<file path="src/rtl/bus_uart_device_pkg.sv">
// Shared ECLair device definitions for the serial console: device window
// match value, register offsets, STATUS bit positions, frame FSM encodings
// and the half-bit helper used by the receive start-bit wait.
package bus_uart_device_pkg;

  localparam int unsigned DIV_W     = 16;
  localparam int unsigned BIT_CNT_W = 3;

  // bus_addr[23:20] value that selects this device
  localparam logic [3:0] DEV_MATCH = 4'b0111;

  localparam logic [1:0] REG_DATA   = 2'd0;
  localparam logic [1:0] REG_STATUS = 2'd1;
  localparam logic [1:0] REG_DIV_LO = 2'd2;
  localparam logic [1:0] REG_DIV_HI = 2'd3;

  localparam int unsigned ST_RX_VALID  = 0;
  localparam int unsigned ST_THR_EMPTY = 1;
  localparam int unsigned ST_TX_BUSY   = 2;
  localparam int unsigned ST_OVERRUN   = 3;
  localparam int unsigned ST_FRAME_ERR = 4;

  // Shared by the TX and RX frame FSMs
  typedef enum logic [1:0] {
    FR_IDLE  = 2'd0,
    FR_START = 2'd1,
    FR_DATA  = 2'd2,
    FR_STOP  = 2'd3
  } frame_state_e;

  // Counter preload that yields a tick after (div+1)>>1 clk (minimum 1 clk)
  function automatic logic [DIV_W-1:0] half_period(input logic [DIV_W-1:0] div);
    logic [DIV_W:0] p;
    p = ({1'b0, div} + (DIV_W+1)'(1)) >> 1;
    half_period = (p == '0) ? '0 : DIV_W'(p - (DIV_W+1)'(1));
  endfunction

endpackage

</file>
<file path="src/rtl/bus_uart_device_baud_timer.sv">
// Bit timer: loadable down-counter that ticks when it reaches zero and then
// reloads itself from div, so a new divisor is picked up at the next bit
// boundary.
// Ports: clk, reset (async, active-high), div (reload value), load (preload
// div), load_half (preload half a bit period), run (count enable),
// tick_c (combinational: last clk of the current bit).
module bus_uart_device_baud_timer
  import bus_uart_device_pkg::*;
(
  input  logic             clk,
  input  logic             reset,
  input  logic [DIV_W-1:0] div,
  input  logic             load,
  input  logic             load_half,
  input  logic             run,
  output logic             tick_c
);

  logic [DIV_W-1:0] cnt;

  // Counter: preload, or count down and auto-reload at zero while running
  always_ff @(posedge clk or posedge reset) begin
    if (reset) begin
      cnt <= '0;
    end else if (load) begin
      cnt <= div;
    end else if (load_half) begin
      cnt <= half_period(div);
    end else if (run) begin
      if (cnt == '0) cnt <= div;
      else           cnt <= cnt - DIV_W'(1);
    end
  end

  assign tick_c = run & (cnt == '0);

endmodule

</file>
<file path="src/rtl/bus_uart_device.sv">
// Memory-mapped 8N1 serial console on the ECLair bus.
// Ports: clk, reset (async, active-high); _cs/addr/rd/wr/data_in bus
// responder inputs; data_out/data_oe combinational read data and tristate
// enable; txd serial out (idle high); rxd serial in (asynchronous);
// irq = rx_valid | overrun | frame_err.
module bus_uart_device
  import bus_uart_device_pkg::*;
#(
  parameter logic [15:0] DIV_RESET = 16'd26
) (
  input  logic       clk,
  input  logic       reset,
  input  logic       _cs,
  input  logic [1:0] addr,
  input  logic       rd,
  input  logic       wr,
  input  logic [7:0] data_in,
  output logic [7:0] data_out,
  output logic       data_oe,
  output logic       txd,
  input  logic       rxd,
  output logic       irq
);

  logic [DIV_W-1:0] div;
  logic [7:0]       thr, rbr, status_c;
  logic             thr_full, rx_valid, overrun, frame_err;
  logic             rx_valid_d, overrun_d, frame_err_d;
  logic [7:0]       rbr_d;

  logic rd_act_c, wr_act_c, wr_prev, wr_pulse_c, rd_data_q, pop_c, thr_wr_c;

  // Bus strobes: one write per assertion, RBR pop after a DATA read ends
  assign rd_act_c   = ~_cs & rd;
  assign wr_act_c   = ~_cs & wr;
  assign wr_pulse_c = wr_act_c & ~wr_prev;
  assign pop_c      = rd_data_q & ~(rd_act_c & (addr == REG_DATA));

  always_ff @(posedge clk or posedge reset) begin
    if (reset) begin
      wr_prev   <= 1'b0;
      rd_data_q <= 1'b0;
    end else begin
      wr_prev   <= wr_act_c;
      rd_data_q <= rd_act_c & (addr == REG_DATA);
    end
  end

  // TX frame FSM signals
  frame_state_e         tx_state, tx_state_d;
  logic [BIT_CNT_W-1:0] tx_bit, tx_bit_d;
  logic [7:0]           tx_shift, tx_shift_d;
  logic                 txd_d, tx_xfer_c, tx_load_c, tx_tick_c, tx_run_c;

  // RX frame FSM signals
  frame_state_e         rx_state, rx_state_d;
  logic [BIT_CNT_W-1:0] rx_bit, rx_bit_d;
  logic [7:0]           rx_shift, rx_shift_d;
  logic                 rx_meta, rx_sync, rx_store_c, rx_ferr_c, rx_half_c;
  logic                 rx_tick_c, rx_run_c;

  assign tx_run_c = (tx_state != FR_IDLE);
  assign rx_run_c = (rx_state != FR_IDLE);

  // A write landing on the THR transfer clk refills THR
  assign thr_wr_c = wr_pulse_c & (addr == REG_DATA) & (~thr_full | tx_xfer_c);

  // DIV and THR registers
  always_ff @(posedge clk or posedge reset) begin
    if (reset) begin
      div      <= DIV_RESET;
      thr      <= '0;
      thr_full <= 1'b0;
    end else begin
      if (wr_pulse_c && addr == REG_DIV_LO) div[7:0]  <= data_in;
      if (wr_pulse_c && addr == REG_DIV_HI) div[15:8] <= data_in;
      if (thr_wr_c) thr <= data_in;
      thr_full <= thr_wr_c | (thr_full & ~tx_xfer_c);
    end
  end

  // Read mux
  always_comb begin
    status_c               = '0;
    status_c[ST_RX_VALID]  = rx_valid;
    status_c[ST_THR_EMPTY] = ~thr_full;
    status_c[ST_TX_BUSY]   = tx_run_c;
    status_c[ST_OVERRUN]   = overrun;
    status_c[ST_FRAME_ERR] = frame_err;
  end

  always_comb begin
    data_out = '0;
    if (rd_act_c) begin
      case (addr)
        REG_DATA:   data_out = rbr;
        REG_STATUS: data_out = status_c;
        REG_DIV_LO: data_out = div[7:0];
        default:    data_out = div[15:8];
      endcase
    end
  end

  assign data_oe = rd_act_c;

  bus_uart_device_baud_timer u_tx_timer (
    .clk       (clk),
    .reset     (reset),
    .div       (div),
    .load      (tx_load_c),
    .load_half (1'b0),
    .run       (tx_run_c),
    .tick_c    (tx_tick_c)
  );

  bus_uart_device_baud_timer u_rx_timer (
    .clk       (clk),
    .reset     (reset),
    .div       (div),
    .load      (1'b0),
    .load_half (rx_half_c),
    .run       (rx_run_c),
    .tick_c    (rx_tick_c)
  );

  // TX state register
  always_ff @(posedge clk or posedge reset) begin
    if (reset) begin
      tx_state <= FR_IDLE;
      tx_bit   <= '0;
      tx_shift <= '0;
      txd      <= 1'b1;
    end else begin
      tx_state <= tx_state_d;
      tx_bit   <= tx_bit_d;
      tx_shift <= tx_shift_d;
      txd      <= txd_d;
    end
  end

  // TX next state; STOP chains straight into START when THR is full
  always_comb begin
    tx_state_d = tx_state;
    tx_bit_d   = tx_bit;
    tx_shift_d = tx_shift;
    tx_xfer_c  = 1'b0;
    tx_load_c  = 1'b0;
    case (tx_state)
      FR_IDLE: begin
        if (thr_full) begin
          tx_xfer_c  = 1'b1;
          tx_load_c  = 1'b1;
          tx_shift_d = thr;
          tx_state_d = FR_START;
        end
      end
      FR_START: begin
        if (tx_tick_c) begin
          tx_bit_d   = '0;
          tx_state_d = FR_DATA;
        end
      end
      FR_DATA: begin
        if (tx_tick_c) begin
          tx_shift_d = tx_shift >> 1;
          tx_bit_d   = tx_bit + BIT_CNT_W'(1);
          if (tx_bit == BIT_CNT_W'(7)) tx_state_d = FR_STOP;
        end
      end
      FR_STOP: begin
        if (tx_tick_c) begin
          if (thr_full) begin
            tx_xfer_c  = 1'b1;
            tx_shift_d = thr;
            tx_state_d = FR_START;
          end else begin
            tx_state_d = FR_IDLE;
          end
        end
      end
      default: tx_state_d = FR_IDLE;
    endcase
    // Line level registered from the upcoming state
    case (tx_state_d)
      FR_START: txd_d = 1'b0;
      FR_DATA:  txd_d = tx_shift_d[0];
      default:  txd_d = 1'b1;
    endcase
  end

  // RX synchroniser and state register
  always_ff @(posedge clk or posedge reset) begin
    if (reset) begin
      rx_meta  <= 1'b1;
      rx_sync  <= 1'b1;
      rx_state <= FR_IDLE;
      rx_bit   <= '0;
      rx_shift <= '0;
    end else begin
      rx_meta  <= rxd;
      rx_sync  <= rx_meta;
      rx_state <= rx_state_d;
      rx_bit   <= rx_bit_d;
      rx_shift <= rx_shift_d;
    end
  end

  // RX next state: half-bit wait validates the start bit, then mid-bit samples
  always_comb begin
    rx_state_d = rx_state;
    rx_bit_d   = rx_bit;
    rx_shift_d = rx_shift;
    rx_store_c = 1'b0;
    rx_ferr_c  = 1'b0;
    rx_half_c  = 1'b0;
    case (rx_state)
      FR_IDLE: begin
        if (!rx_sync) begin
          rx_half_c  = 1'b1;
          rx_state_d = FR_START;
        end
      end
      FR_START: begin
        if (rx_tick_c) begin
          rx_bit_d   = '0;
          rx_state_d = rx_sync ? FR_IDLE : FR_DATA;
        end
      end
      FR_DATA: begin
        if (rx_tick_c) begin
          rx_shift_d = {rx_sync, rx_shift[7:1]};
          rx_bit_d   = rx_bit + BIT_CNT_W'(1);
          if (rx_bit == BIT_CNT_W'(7)) rx_state_d = FR_STOP;
        end
      end
      FR_STOP: begin
        if (rx_tick_c) begin
          rx_store_c = rx_sync;
          rx_ferr_c  = ~rx_sync;
          rx_state_d = FR_IDLE;
        end
      end
      default: rx_state_d = FR_IDLE;
    endcase
  end

  // Receive flags; a pop on the store clk is applied before the store
  always_comb begin
    rbr_d       = rbr;
    rx_valid_d  = rx_valid & ~pop_c;
    overrun_d   = overrun;
    frame_err_d = frame_err;
    if (wr_pulse_c && addr == REG_STATUS) begin
      if (data_in[ST_OVERRUN])   overrun_d   = 1'b0;
      if (data_in[ST_FRAME_ERR]) frame_err_d = 1'b0;
    end
    if (rx_store_c) begin
      if (rx_valid_d) begin
        overrun_d = 1'b1;
      end else begin
        rbr_d      = rx_shift;
        rx_valid_d = 1'b1;
      end
    end
    if (rx_ferr_c) frame_err_d = 1'b1;
  end

  always_ff @(posedge clk or posedge reset) begin
    if (reset) begin
      rbr       <= '0;
      rx_valid  <= 1'b0;
      overrun   <= 1'b0;
      frame_err <= 1'b0;
      irq       <= 1'b0;
    end else begin
      rbr       <= rbr_d;
      rx_valid  <= rx_valid_d;
      overrun   <= overrun_d;
      frame_err <= frame_err_d;
      irq       <= rx_valid_d | overrun_d | frame_err_d;
    end
  end

endmodule

</file>
<file path="config.mk">
export PLATFORM = ihp-sg13g2
export DESIGN_NAME = bus_uart_device
export DESIGN_NICKNAME = d
export VERILOG_FILES = /design/src/rtl/bus_uart_device_pkg.sv /design/src/rtl/bus_uart_device_baud_timer.sv /design/src/rtl/bus_uart_device.sv
export SDC_FILE = /design/constraint.sdc
export NUM_CORES = 1
export LEC_CHECK = 0
export BUFFER_PORTS_ARGS = -buffer_cell sg13g2_buf_2
export CORE_ASPECT_RATIO = 1.5
export CORE_MARGIN = 22
export CORE_UTILIZATION = 40
export DETAILED_ROUTE_END_ITERATION = 8
export GPL_ROUTABILITY_DRIVEN = 0
export PLACE_DENSITY = 0.57
export SETUP_SLACK_MARGIN = 0.2
export SYNTH_ARGS = -nofsm -noshare
export SYNTH_HDL_FRONTEND = slang
export SYNTH_SLANG_ARGS = --single-unit
</file>
<file path="constraint.sdc">
create_clock -name clk -period 2.9 [get_ports clk]
set_input_delay 0.145 -clock clk [delete_from_list [all_inputs] [get_ports clk]]
set_output_delay 0.145 -clock clk [all_outputs]
set_load 0.02 [all_outputs]
</file>
[Yosys cells after proc, flatten, opt, wreduce, memory -nomap -nowiden]
Cells that the tools add are included.
Word-level totals
  register bits after elaboration: 100
  input port bits: 16
  output and inout port bits: 11
  word-level logic and storage cells: 147
Operators by class
  add/subtract/negate cells: 6
  equality and inequality tests: 21
  mux-type cells: 52
  bitwise gates (word level): 23
  reduce and logical (&&, ||, !) cells: 22
Operators by type and width (count)
  $mux W16: 7
  $pmux W8 S3: 2
  $sub A16 B1 Y16 const B: 3
  $logic_not A16 Y1: 2
  $mux W8: 4
  $mux W2: 11
  $mux W1: 18
  $add A16 B1 Y17 const B: 1
  $logic_not A17 Y1: 1
  $ne A2 B2 Y1 const B: 8
  $pmux W2 S4: 2
  $eq A2 B2 Y1 const B: 7
  $mux W3: 4
  $pmux W3 S2: 2
  $reduce_bool A2 Y1: 6
  $and A1 B1 Y1: 11
  $reduce_and A3 Y1: 3
  $eq A2 B1 Y1 const B: 4
  $not A1 Y1: 8
  $add A3 B1 Y3 const B: 2
  $eq A3 B3 Y1 const B: 2
  $logic_not A2 Y1: 3
  $reduce_and A5 Y1: 1
  $or A1 B1 Y1: 4
  other kinds (4): 8

[Depth between registers and ports, before layout]
Gate-level depths: netlist (run 1).
  word-level depth: 11
  mapped depth: 8
  mapped depth without buffers: 5

[Modules after synthesis]
Synthesis (run 1) repeated with hierarchy kept, for this count alone.
Second synthesis, totals
  cells, all modules: 724
  area total of the unflattened synthesis: 11318.9 um^2
By module, submodules not included
  bus_uart_device: instances 1, cells each 286, area each 5840.0 um^2, seq. area each 3331.2 um^2
  bus_uart_device_baud_timer at u_rx_timer: instances 1, cells each 228, area each 2842.9 um^2, seq. area each 783.8 um^2
  bus_uart_device_baud_timer at u_tx_timer: instances 1, cells each 210, area each 2636.1 um^2, seq. area each 783.8 um^2

[Worst setup path before layout (run 1)]
Ideal clock, no wire load.
  path type: reg2reg
  start point: register u_rx_timer.cnt[0]
  end point: register rbr[5]
  arrival: 1.247 ns
  data required time: 2.782 ns
  setup slack: 1.535 ns
  stages on the path, launching flop included: 9
  buffers on the path: 3
  cells stage by stage: dfrbpq_1 buf_8 nor4_2 and2_1 buf_8 nand4_1 nand2b_1 buf_4 mux2_1
On the way
  word-level cells in the longest chain between the ends: 5
Ends and longest elaborated chain
  from (decl): line bus_uart_device_baud_timer.sv:19  | logic [DIV_W-1:0] cnt;
  from (signal assigned): line bus_uart_device_baud_timer.sv:26  | cnt <= div;
  from (signal assigned): line bus_uart_device_baud_timer.sv:28  | cnt <= half_period(div);
  from (signal assigned): line bus_uart_device_baud_timer.sv:30  | if (cnt == '0) cnt <= div;
  $logic_not A16 Y1: line bus_uart_device_baud_timer.sv:35  | assign tick_c = run & (cnt == '0);
  $and A1 B1 Y1: line bus_uart_device_baud_timer.sv:35
  $mux W1: line bus_uart_device.sv:237  | if (rx_tick_c) begin
  $mux W1: line bus_uart_device.sv:216  | case (rx_state)
  $reduce_and A2 Y1 (no line)
  to (signal assigned): line bus_uart_device.sv:276  | rbr <= rbr_d;
  to (decl): line bus_uart_device.sv:26  | logic [7:0] thr, rbr, status_c;
No other way between the ends.
A chain may end at the register's enable or synchronous reset.

[Worst setup path after layout (run 1)]
  start point: register u_rx_timer.cnt[4]
  end point: register rx_shift[1]
On the way
  word-level cells in the longest chain between the ends: 3
Ends and longest elaborated chain
  $logic_not A16 Y1: line bus_uart_device_baud_timer.sv:35
  $and A1 B1 Y1: line bus_uart_device_baud_timer.sv:35
  $reduce_and A2 Y1 (no line)
  to (signal assigned): line bus_uart_device.sv:204  | rx_shift <= rx_shift_d;
  to (decl): line bus_uart_device.sv:58  | logic [7:0] rx_shift, rx_shift_d;
No other way between the ends.

==> metrics.md, run 1 <==
| Metric | Value |
|---|---|
| Hold Path Class | `input pin to flip-flop` |
| FF/Latch Area | `4900 um^2` |
| Routed wire per std cell | `29.5 um` |
| Fin util | `44.5%` |
| Vias in the first global route | `4857` |
| Total gr overflow | `0` |
| Max Freq | `535 MHz` |
| Htree depth | `4` |
| Metal4 wire length | `1.07 mm` |
| Seq cells post-synth | `100` |
| DRT iter0 DRCs | `303` |
| Skew-Pair Late Insertion Delay | `0.30 ns` |
| Post-CTS sizing | `0` |
| Register area share after synthesis | `46.6%` |
| Routed Metal2 length | `12.4 mm` |
| Clk pin slew, worst setup/hold paths | `0.03 ns` |
| Peak supply drop | `4520 uV` |
| Top cell type's share of synthesized area | `46.6%` |
| Final Cycle Share | `64.4%` |
| Hold_ws | `0.0144 ns` |
| Setup_tns | `0 ns` |
| Die Span Y | `243 um` |
| Data required time of the worst path | `3.08 ns` |
| Worst-case clock buffer depth | `2` |
| Most used DFF post-synth | `dfrbpq_1` |
| Die width | `176 um` |
| Top post-synthesis cells by area | `dfrbpq_1 47%, mux2_1 6.6%, o21ai_1 5.8%` |
| Post-Synthesis Net Count | `675` |
| Maxcap violations | `0` |
| Worst-path maximum fanout | `8` |
| Slowest CP cell | `nor3_1` |
| Syn Inst Count | `659` |
| WL Metal3 | `7.73 mm` |
| Clk sink count | `100` |
| Initial antenna violation count | `0` |
| Die ar. | `42800 um^2` |
| CTS Buf Count | `17` |
| Vias per inst | `7.06` |
| Area grow syn2layout | `9.90%` |
| Critical path endpoint category | `flip-flop` |
| GR Util All Layers | `6.78%` |
| Pins Over Slew Limit | `0` |
| I/O pin cnt | `27` |
| Worst EP arrival | `2.05 ns` |
| Crit path kind | `flip-flop to flip-flop` |
| Power Total | `4.61 mW` |
| Max-fanout violation count | `1` |
| Failing checks | `fanout limit` |
| Largest stage delay on the critical path | `0.51 ns` |
| First-pass GRT wire length | `33.1 mm` |
| Worst slew pin tran | `0.627 ns` |
| CP Buf/Inv Count | `0` |
| Min Tclk post-route | `1.87 ns` |
| Antenna viol nets, final | `0` |
| Setup Viol. Count Final | `0` |
| Top sig layer | `Metal5` |
| Root Driver | `buf_8` |
| Syn avg cell area | `16.0 um^2` |
| Antenna cells | `0` |
| Final WL | `21.2 mm` |
| Synth area leader | `dfrbpq_1` |
| Ys Warns | `1` |
| DP Area | `10700 um^2` |
| Synth cell types | `35` |
| Design Area, Final | `11600 um^2` |
| Largest net degree at the start of global routing | `17` |
| Final net count | `724` |
| Core ar. | `25900 um^2` |
| Final Hold Vio Count | `0` |
| Row count | `52` |
| Multi-input gate area | `4950 um^2` |
| Status | `finished with violations` |
| Slew HR | `75.0%` |
| RSZ-0062 raised after global routing | `false` |
| Drt pass-1 iters | `4` |
| DP Wirelength | `16.7 mm` |
| Mapped Area | `10500 um^2` |
| Buffers on Ports | `26` |
| Share of cells above drive strength 1 | `6.96%` |
| Critical Path Source Type | `flip-flop` |
| Pwr per Cell Area | `399 nW/um^2` |
| CTS tree | `built` |
| Leakage | `957 nW` |
| Top delay family on crit path | `simple AND/OR/NAND/NOR gates` |
| Layout Skew | `0.0116 ns` |
| Tapcell count | `0` |
| # DRC | `0` |
| Via count | `5069` |
| # fillers | `1561` |
| Critical path cell sequence | `nor4_1 > and2_1 > nand2_2 > nor3_1 > mux2_1` |
| Initial Utilization | `40.5%` |
-- what timing repair did --
| item | CTS | global route |
|---|---|---|
| setup buffers | 0 | 0 |
| endpoints found under the hold margin | 2 | 1 |
| endpoints found under the setup margin | 0 | 0 |
| hold buffers | 2 | 1 |
-- logic make-up after synthesis --
| family | Yosys count | synth area share, % |
|---|---|---|
| buffers and inverters | 92 | 6.33 |
| AOI/OAI and AO/OA | 145 | 13.7 |
| DFF | 100 | 46.6 |
| muxes | 43 | 8.37 |
| xor gates and xnor gates | 11 | 1.52 |
| and+or+nand+nor | 268 | 23.5 |
-- layer usage --
layer | track usage, % | vias to the layer above
Metal3 | 8.68 | 149
Metal1 | - | 2543
Metal5 | 0 | -
Metal4 | 0.404 | 2
Metal2 | 19.4 | 2375
-- power by group --
| group | total (mW) | switching [mW] | internal [mW] |
|---|---|---|---|
| clock network | 1.26 | 0.419 | 0.838 |
| registers | 2.62 | 0.275 | 2.34 |
| logic | 0.738 | 0.389 | 0.349 |
-- final timing paths --
| kind | startpoint | end | slack (ns) | depth (start not counted) |
|---|---|---|---|---|
| max in group asynchronous | reset | u_tx_timer.cnt[3] | 1.97 | 5 |
| worst min-delay path | data_in[1] | div[1] | 0.01 | 2 |
| worst max register to register | u_rx_timer.cnt[4] | rx_shift[1] | 1.03 | 5 |
| worst max-delay path | u_rx_timer.cnt[4] | rx_shift[1] | 1.03 | 5 |
| min in group asynchronous | reset | irq | 0.18 | 2 |
| worst min register to register | rx_meta | rx_sync | 0.19 | 0 |
-- final cells by class --
class                   count  area share [%]
inverters                  37            1.74
clock inverters            12           0.565
repair buffers             85            5.98
multi-input cells         467            42.8
clock buffers              17            6.48
flip-flops and latches    100            42.4
-- per-stage QoR --
stage                     cells  setup WS, ns
after floorplan             659         0.825
after global placement      686          1.07
after detailed placement    686         0.995
after CTS                   717         0.995
after global routing        718         0.902
final                       718          1.03
-- cells in the final DEF, fill, tap and decap left out, drive strengths merged --
cell / n
nand2: 44
mux2: 38
or3: 2
nand3: 49
and4: 2
buf: 99
nor3: 24
nor2b: 9
or2: 4
nand3b: 5
a221oi: 8
dlygate4sd3: 3
mux4: 5
nor4: 19
or4: 6
and2: 26
inv: 49
xnor2: 7
dfrbpq: 100
nor2: 45
a22oi: 25
o21ai: 67
xor2: 4
a21o: 9
and3: 7
nand4: 18
a21oi: 36
nand2b: 8
-- worst reg2reg max path, stage by stage, from the launching register on --
cell	delay, ns
dfrbpq_1	0.21
nor4_1	0.42
and2_1	0.24
nand2_2	0.11
nor3_1	0.51
mux2_1	0.27
-- synthesized netlist by cell type, types with 9 or more instances --
cell type	instances
nor2_1	44
a21o_1	9
nand3_1	49
nor2b_1	9
buf_2	10
nor3_1	22
nor4_1	17
dfrbpq_1	100
inv_1	37
o21ai_1	67
nand4_1	18
mux2_1	38
buf_1	41
a22oi_1	25
a21oi_1	36
nand2_1	43
and2_1	26
-- sequential cells by signal, summed over array words and instances, names as in the netlist --
name / cells
div: 16
frame_err: 1
irq: 1
overrun: 1
rbr: 8
rd_data_q: 1
rx_bit: 3
rx_meta: 1
rx_shift: 8
rx_state: 2
rx_sync: 1
rx_valid: 1
thr: 8
thr_full: 1
tx_bit: 3
tx_shift: 8
tx_state: 2
txd: 1
u_rx_timer.cnt: 16
u_tx_timer.cnt: 16
wr_prev: 1
Power figures use the tool's default switching activity.
==> run 2, diff against run 1 <==
- PLACE_DENSITY: 0.57 -> 0.59
- clock period: 2.9 -> 1.7 ns (I/O delays scaled with it)
==> run 2 against run 1 <==
  * The flow still finishes with violations (fanout limit)
  * Critical path depth rose by 2
  * Cell count rose by 5.4%
  * Critical path type unchanged
  * Sequential share of layout area fell by 1.5 points
  * Hold slack improved by 0.023 ns
  * Routed wire length rose by 3.2%
==> metrics.md, run 2 (same netlist as run 1, synthesis figures left out) <==
| Metric | Value |
|---|---|
| Total gr overflow | `0 (unchanged)` |
| Die Span Y | `243 um (unchanged)` |
| Internal Power | `6.06 mW (+72%)` |
| Buffers on Ports | `26 (unchanged)` |
| Final net count | `763 (+5.4%)` |
| Antenna viol nets, final | `0 (unchanged)` |
| Max Freq | `710 MHz (+33%)` |
| Hold_ws | `0.0377 ns (+0.0233 ns)` |
| Share of cells above drive strength 1 | `9.38% (+2.4 points)` |
| Min Tclk post-route | `1.41 ns (-0.459 ns)` |
| Worst slew pin tran | `0.488 ns (-0.138 ns)` |
| Via count | `5252 (+3.6%)` |
| Comb power frac | `17.2% (+1.2 points)` |
| Net Sw Power | `1.88 mW (+73%)` |
| Final WL | `21.9 mm (+3.2%)` |
| Leakage | `936 nW (-2.3%)` |
| CTS Buf Count | `17 (unchanged)` |
| Largest stage delay on the critical path | `0.22 ns (-0.29 ns)` |
| Htree depth | `4 (unchanged)` |
| Setup ws final | `0.291 ns (-0.741 ns)` |
| Final Hold Vio Count | `0 (unchanged)` |
| Layout Cells excl Fill | `757 (+5.4%)` |
| Area grow syn2layout | `13.9%` |
| Pwr per Cell Area | `663 nW/um^2 (+66%)` |
| # fillers | `1552 (-0.58%)` |
| I/O pin cnt | `27 (unchanged)` |
| Max-fanout violation count | `1 (unchanged)` |
| Vias per inst | `6.94 (-1.7%)` |
| CP Buf/Inv Count | `2 (+2)` |
| Critical path endpoint category | `flip-flop` |
| Switch share | `23.6% (+0.15 points)` |
| Status | `finished with violations` |
| Setup_tns | `0 ns (unchanged)` |
| Initial antenna violation count | `0 (unchanged)` |
| Reg2reg setup slack | `0.29 ns (-0.74 ns)` |
| DP Cell Count | `712 (+3.8%)` |
| Regs by FF count | `div: 16 flops, u_rx_timer.cnt: 16 flops, u_tx_timer.cnt: 16 flops` |
| Hold Path Class | `input pin to asynchronous set/reset pin` |
| Skew-Pair Late Insertion Delay | `0.30 ns (about the same)` |
| Root Driver | `buf_8` |
| Drt pass-1 iters | `4 (unchanged)` |
| DP Wirelength | `17.0 mm (+2.0%)` |
| R2R Path Start | `u_rx_timer.cnt[8]` |
| Pins Over Slew Limit | `0 (unchanged)` |
| First-pass GRT wire length | `34.4 mm (+3.9%)` |
| Final Cycle Share | `82.9% (+18 points)` |
| Fin util | `46.1% (+1.6 points)` |
| Most common cell after layout, fill and taps aside | `dfrbpq_1` |
| Core ar. | `25900 um^2 (unchanged)` |
| Top delay family on crit path | `simple AND/OR/NAND/NOR gates` |
| Die ar. | `42800 um^2 (unchanged)` |
| Initial Utilization | `40.5% (unchanged)` |
| Critical Path Source Type | `flip-flop` |
| Layout Skew | `0.00684 ns (-0.00478 ns)` |
| DRT iter0 DRCs | `285 (-5.9%)` |
| Failing checks | `fanout limit` |
| Peak supply drop | `5250 uV (+16%)` |
| Data required time of the worst path | `1.86 ns (-1.22 ns)` |
| Slowest CP cell | `dfrbpq_1` |
| Most frequent cells in the layout | `100 x dfrbpq_1, 75 x buf_1, 67 x o21ai_1` |
| RSZ-0062 raised after global routing | `true` |
| Slew HR | `80.5% (+5.5 points)` |
| Worst-path maximum fanout | `8 (unchanged)` |
| Reg power frac | `55.6% (-1.1 points)` |
| Routed wire per std cell | `28.9 um (-2.2%)` |
| Reg2reg end | `u_rx_timer.cnt[8]` |
| Tapcell count | `0 (unchanged)` |
| Vias in the first global route | `5069 (+4.4%)` |
| Clk pin slew, worst setup/hold paths | `0.03 ns (about the same)` |
| Setup Viol. Count Final | `0 (unchanged)` |
| Clock power share | `27.2% (about the same)` |
| GR Util All Layers | `7.04% (+0.26 points)` |
| Largest net degree at the start of global routing | `17 (unchanged)` |
| Row count | `52 (unchanged)` |
| Critical path cell sequence | `nor3_1 > and3_2 > buf_1 > buf_2 > nand3_1 > a22oi_1 > o21ai_1` |
| Worst EP arrival | `1.57 ns (-0.48 ns)` |
| Worst-case clock buffer depth | `2 (unchanged)` |
| # DRC | `0 (unchanged)` |
| Die width | `176 um (unchanged)` |
| CTS tree | `built` |
| Antenna cells | `0 (unchanged)` |
| Pre-CTS setup slack | `0.152 ns (-0.843 ns)` |
| Crit path kind | `flip-flop to flip-flop` |
| Maxcap violations | `0 (unchanged)` |
| Clk sink count | `100 (unchanged)` |
| R2R depth | `7 (+2)` |
==> run 2: worst max path at each step <==
stage	start	to	slack (ns)	cells past startpoint
2_1_floorplan	u_rx_timer.cnt[0]	rbr[5]	0.34	8
3_3_place_gp	div[8]	u_rx_timer.cnt[2]	0.15	6
3_5_place_dp	div[8]	u_rx_timer.cnt[7]	0.15	6
4_1_cts	u_tx_timer.cnt[8]	tx_shift[7]	0.22	8
5_1_grt	u_tx_timer.cnt[0]	u_tx_timer.cnt[1]	0.19	7
6_report	u_rx_timer.cnt[8]	u_rx_timer.cnt[8]	0.29	7
==> run 2: layout make-up <==
class	count	area (um^2)	share of cell area, %
Timing Repair Buffer	124	1070	8.93
Clock buffer	17	749	6.26
Sequential cell	100	4900	40.9
Clock inverter	12	65.3	0.546
Multi-Input combinational cell	467	4990	41.7
Inverter	37	203	1.70
==> run 2: power groups by stage <==
stage          Combinational [mW]  Clock [mW]  Sequential (mW)
2_1_floorplan                1.11           0             4.25
3_3_place_gp                 1.29           0             4.41
3_5_place_dp                 1.31           0             4.44
4_1_cts                      1.34        2.18             4.41
5_1_grt                      1.53        2.26             4.48
6_report                     1.37        2.16             4.41
==> run 2: repair_timing <==
item	CTS	global route
endpoints found under the setup margin	14	55
hold buffers	11	0
setup buffers	0	5
gates resized for setup	2	14
endpoints found under the hold margin	20	0
pin swaps	0	5
==> run 2: metrics by stage <==
stage	power (mW)	cell area, um^2
finish	7.93	12000
global placement	5.70	10900
CTS	7.94	11900
detailed placement	5.75	10900
global route	8.26	12000
floorplan	5.36	10500
==> run 2: layer usage <==
metal   track usage (%)  vias to the layer above  routed length [um]
Metal5                0                        -                   0
Metal4            0.245                        0                1300
Metal3             8.95                      211                7960
Metal2             20.4                     2426               12600
Metal1                -                     2615                   -
==> run 2: worst reg2reg max path, stage by stage (launching register included) <==
cell,delay [ns]
dfrbpq_1,0.22
nor3_1,0.20
and3_2,0.22
buf_1,0.16
buf_2,0.16
nand3_1,0.12
a22oi_1,0.12
o21ai_1,0.09
==> run 3, diff against run 2 <==
- clock period: 1.7 -> 1.2 ns (I/O delays scaled with it)
==> run 3 against run 2 <==
  * The flow finishes with violations (fanout limit, setup timing)
  * Cell area increased by 17%
  * Via count up 11%
  * Critical endpoint is now u_tx_timer.cnt[4]
  * Highest routed layer is now Metal5
  * Utilization increased by 7.9 points
  * Register-to-register slack worse by 0.33 ns
  * Non-clock buffer count increased by 129
==> metrics.md, run 3 (same netlist as run 1, synthesis figures left out) <==
| Metric | Value |
|---|---|
| Peak supply drop | `18400 uV (+250%)` |
| GR Util All Layers | `7.91% (+0.87 points)` |
| Worst-path maximum fanout | `6 (-2)` |
| Largest net degree at the start of global routing | `17 (unchanged)` |
| Metal4 wire length | `2.19 mm (+68%)` |
| Final Hold Vio Count | `0 (unchanged)` |
| Initial Utilization | `40.5% (unchanged)` |
| Worst slew pin tran | `0.222 ns (-0.266 ns)` |
| Slew HR | `91.2% (+11 points)` |
| Area grow syn2layout | `33.3%` |
| Initial antenna violation count | `0 (unchanged)` |
| Min Tclk post-route | `1.24 ns (-0.170 ns)` |
| Root Driver | `buf_8` |
| Clk pin slew, worst setup/hold paths | `0.03 ns (about the same)` |
| Maxcap violations | `0 (unchanged)` |
| DP Wirelength | `18.0 mm (+5.5%)` |
| Setup Viol. Count Final | `42 (+42)` |
| Status | `finished with violations` |
| CTS Buf Count | `17 (unchanged)` |
| Drt pass-1 iters | `5 (+1)` |
| DRT iter0 DRCs | `407 (+43%)` |
| Skew-Pair Late Insertion Delay | `0.30 ns (about the same)` |
| Crit path kind | `flip-flop to flip-flop` |
| Setup_tns | `-0.581 ns (-0.581 ns)` |
| Via count | `5835 (+11%)` |
| Core ar. | `25900 um^2 (unchanged)` |
| WL Metal3 | `8.56 mm (+7.6%)` |
| Max-fanout violation count | `1 (unchanged)` |
| Hold Path Class | `input pin to asynchronous set/reset pin` |
| Clk sink count | `100 (unchanged)` |
| Critical Path Source Type | `flip-flop` |
| Regs by FF count | `div: 16 flops, u_rx_timer.cnt: 16 flops, u_tx_timer.cnt: 16 flops` |
| Antenna cells | `0 (unchanged)` |
| Data required time of the worst path | `1.37 ns (-0.49 ns)` |
| Pwr per Cell Area | `872 nW/um^2 (+32%)` |
| # DRC | `0 (unchanged)` |
| I/O pin cnt | `27 (unchanged)` |
| Pins Over Slew Limit | `0 (unchanged)` |
| Antenna viol nets, final | `0 (unchanged)` |
| Layout Skew | `0.00316 ns (-0.00368 ns)` |
| Final Cycle Share | `103% (+20 points)` |
| Max Freq | `808 MHz (+14%)` |
| Die ar. | `42800 um^2 (unchanged)` |
| Row count | `52 (unchanged)` |
| First-pass GRT wire length | `38.2 mm (+11%)` |
| Worst EP arrival | `1.41 ns (-0.16 ns)` |
| Tapcell count | `0 (unchanged)` |
| Power Total | `12.2 mW (+54%)` |
| Routed wire per std cell | `28.1 um (-2.7%)` |
| # fillers | `1444 (-7.0%)` |
| CTS tree | `built` |
| Critical path endpoint category | `flip-flop` |
| Failing checks | `fanout limit, setup timing` |
| Leakage | `846 nW (-9.6%)` |
| Vias in the first global route | `5525 (+9.0%)` |
| Final net count | `892 (+17%)` |
| Vias per inst | `6.59 (-5.1%)` |
| Setup ws final | `-0.0383 ns (-0.330 ns)` |
| Htree depth | `4 (unchanged)` |
| Total gr overflow | `0 (unchanged)` |
| Most common cell after layout, fill and taps aside | `buf_1` |
| Buffers on Ports | `26 (unchanged)` |
| RSZ-0062 raised after global routing | `true` |
| Worst-case clock buffer depth | `2 (unchanged)` |
| Share of cells above drive strength 1 | `24.2% (+15 points)` |
| Final WL | `24.9 mm (+14%)` |
| Routed Metal2 length | `14.1 mm (+12%)` |
| Die width | `176 um (unchanged)` |
| Die Span Y | `243 um (unchanged)` |
| Most frequent cells in the layout | `130 x buf_1, 81 x dfrbpq_1, 67 x o21ai_1` |
-- run 3: final timing paths --
path,start,end,slack [ns],cells after the start
setup / recovery,u_tx_timer.cnt[8],u_tx_timer.cnt[4],-0.04,7
hold / removal,reset,rx_sync,0.02,2
setup reg to reg,u_tx_timer.cnt[8],u_tx_timer.cnt[4],-0.04,7
hold reg to reg,rx_meta,rx_sync,0.19,0
max in group asynchronous,reset,u_tx_timer.cnt[2],0.80,4
min in group clk,addr[0],frame_err,0.14,4
-- run 3: per-layer routing --
layer | track usage, % | vias to the layer above | share of wire, %
Metal3 | 9.42 | 284 | 34
Metal4 | 0.893 | 2 | 8.8
Metal2 | 23.2 | 2675 | 57
Metal5 | 0 | - | 0.088
Metal1 | - | 2874 | -
-- run 3: worst max-delay path, stage by stage, from the launching register on --
cell,delay (ns)
dfrbpq_2,0.19
nor4_2,0.19
buf_2,0.13
and3_2,0.16
a21oi_2,0.14
buf_2,0.12
mux2_1,0.12
o21ai_1,0.08
-- run 3: area by class of cell --
type | count | area, um^2 | area share (%)
Clock buffer | 17 | 749 | 5.35
Clock inverter | 12 | 65.3 | 0.466
Inverter | 37 | 243 | 1.73
Multi-Input combinational cell | 467 | 5260 | 37.5
Sequential cell | 100 | 4930 | 35.2
Timing Repair Buffer | 253 | 2770 | 19.8
-- run 3: stage by stage --
step	std cells	utilization [%]	setup WS (ns)	hold slack [ns]	area, um^2
5_1_grt	886	54.0	-0.121	0.0134	14000
4_1_cts	874	53.2	-0.0354	0.0129	13800
6_report	886	54.0	-0.0383	0.0232	14000
2_1_floorplan	659	-	-0.160	0.111	10700
3_5_place_dp	783	45.0	-0.180	0.173	11700
3_3_place_gp	783	45.0	-0.159	0.174	11700
-- run 3: what timing repair did --
item | 4_1_cts | 5_1_grt
pin swaps | 58 | 27
setup buffers | 51 | 12
endpoints found under the hold margin | 26 | 0
hold buffers | 11 | 0
gates resized for setup | 131 | 30
setup endpoints to repair | 88 | 95
cloned | 0 | 0
-- run 3: report_power, final --
part	switching, mW	internal (mW)	total [mW]
sequential	0.395	5.69	6.09
clock	1.06	2.03	3.09
combinational	1.59	1.46	3.05
total	3.05	9.17	12.2
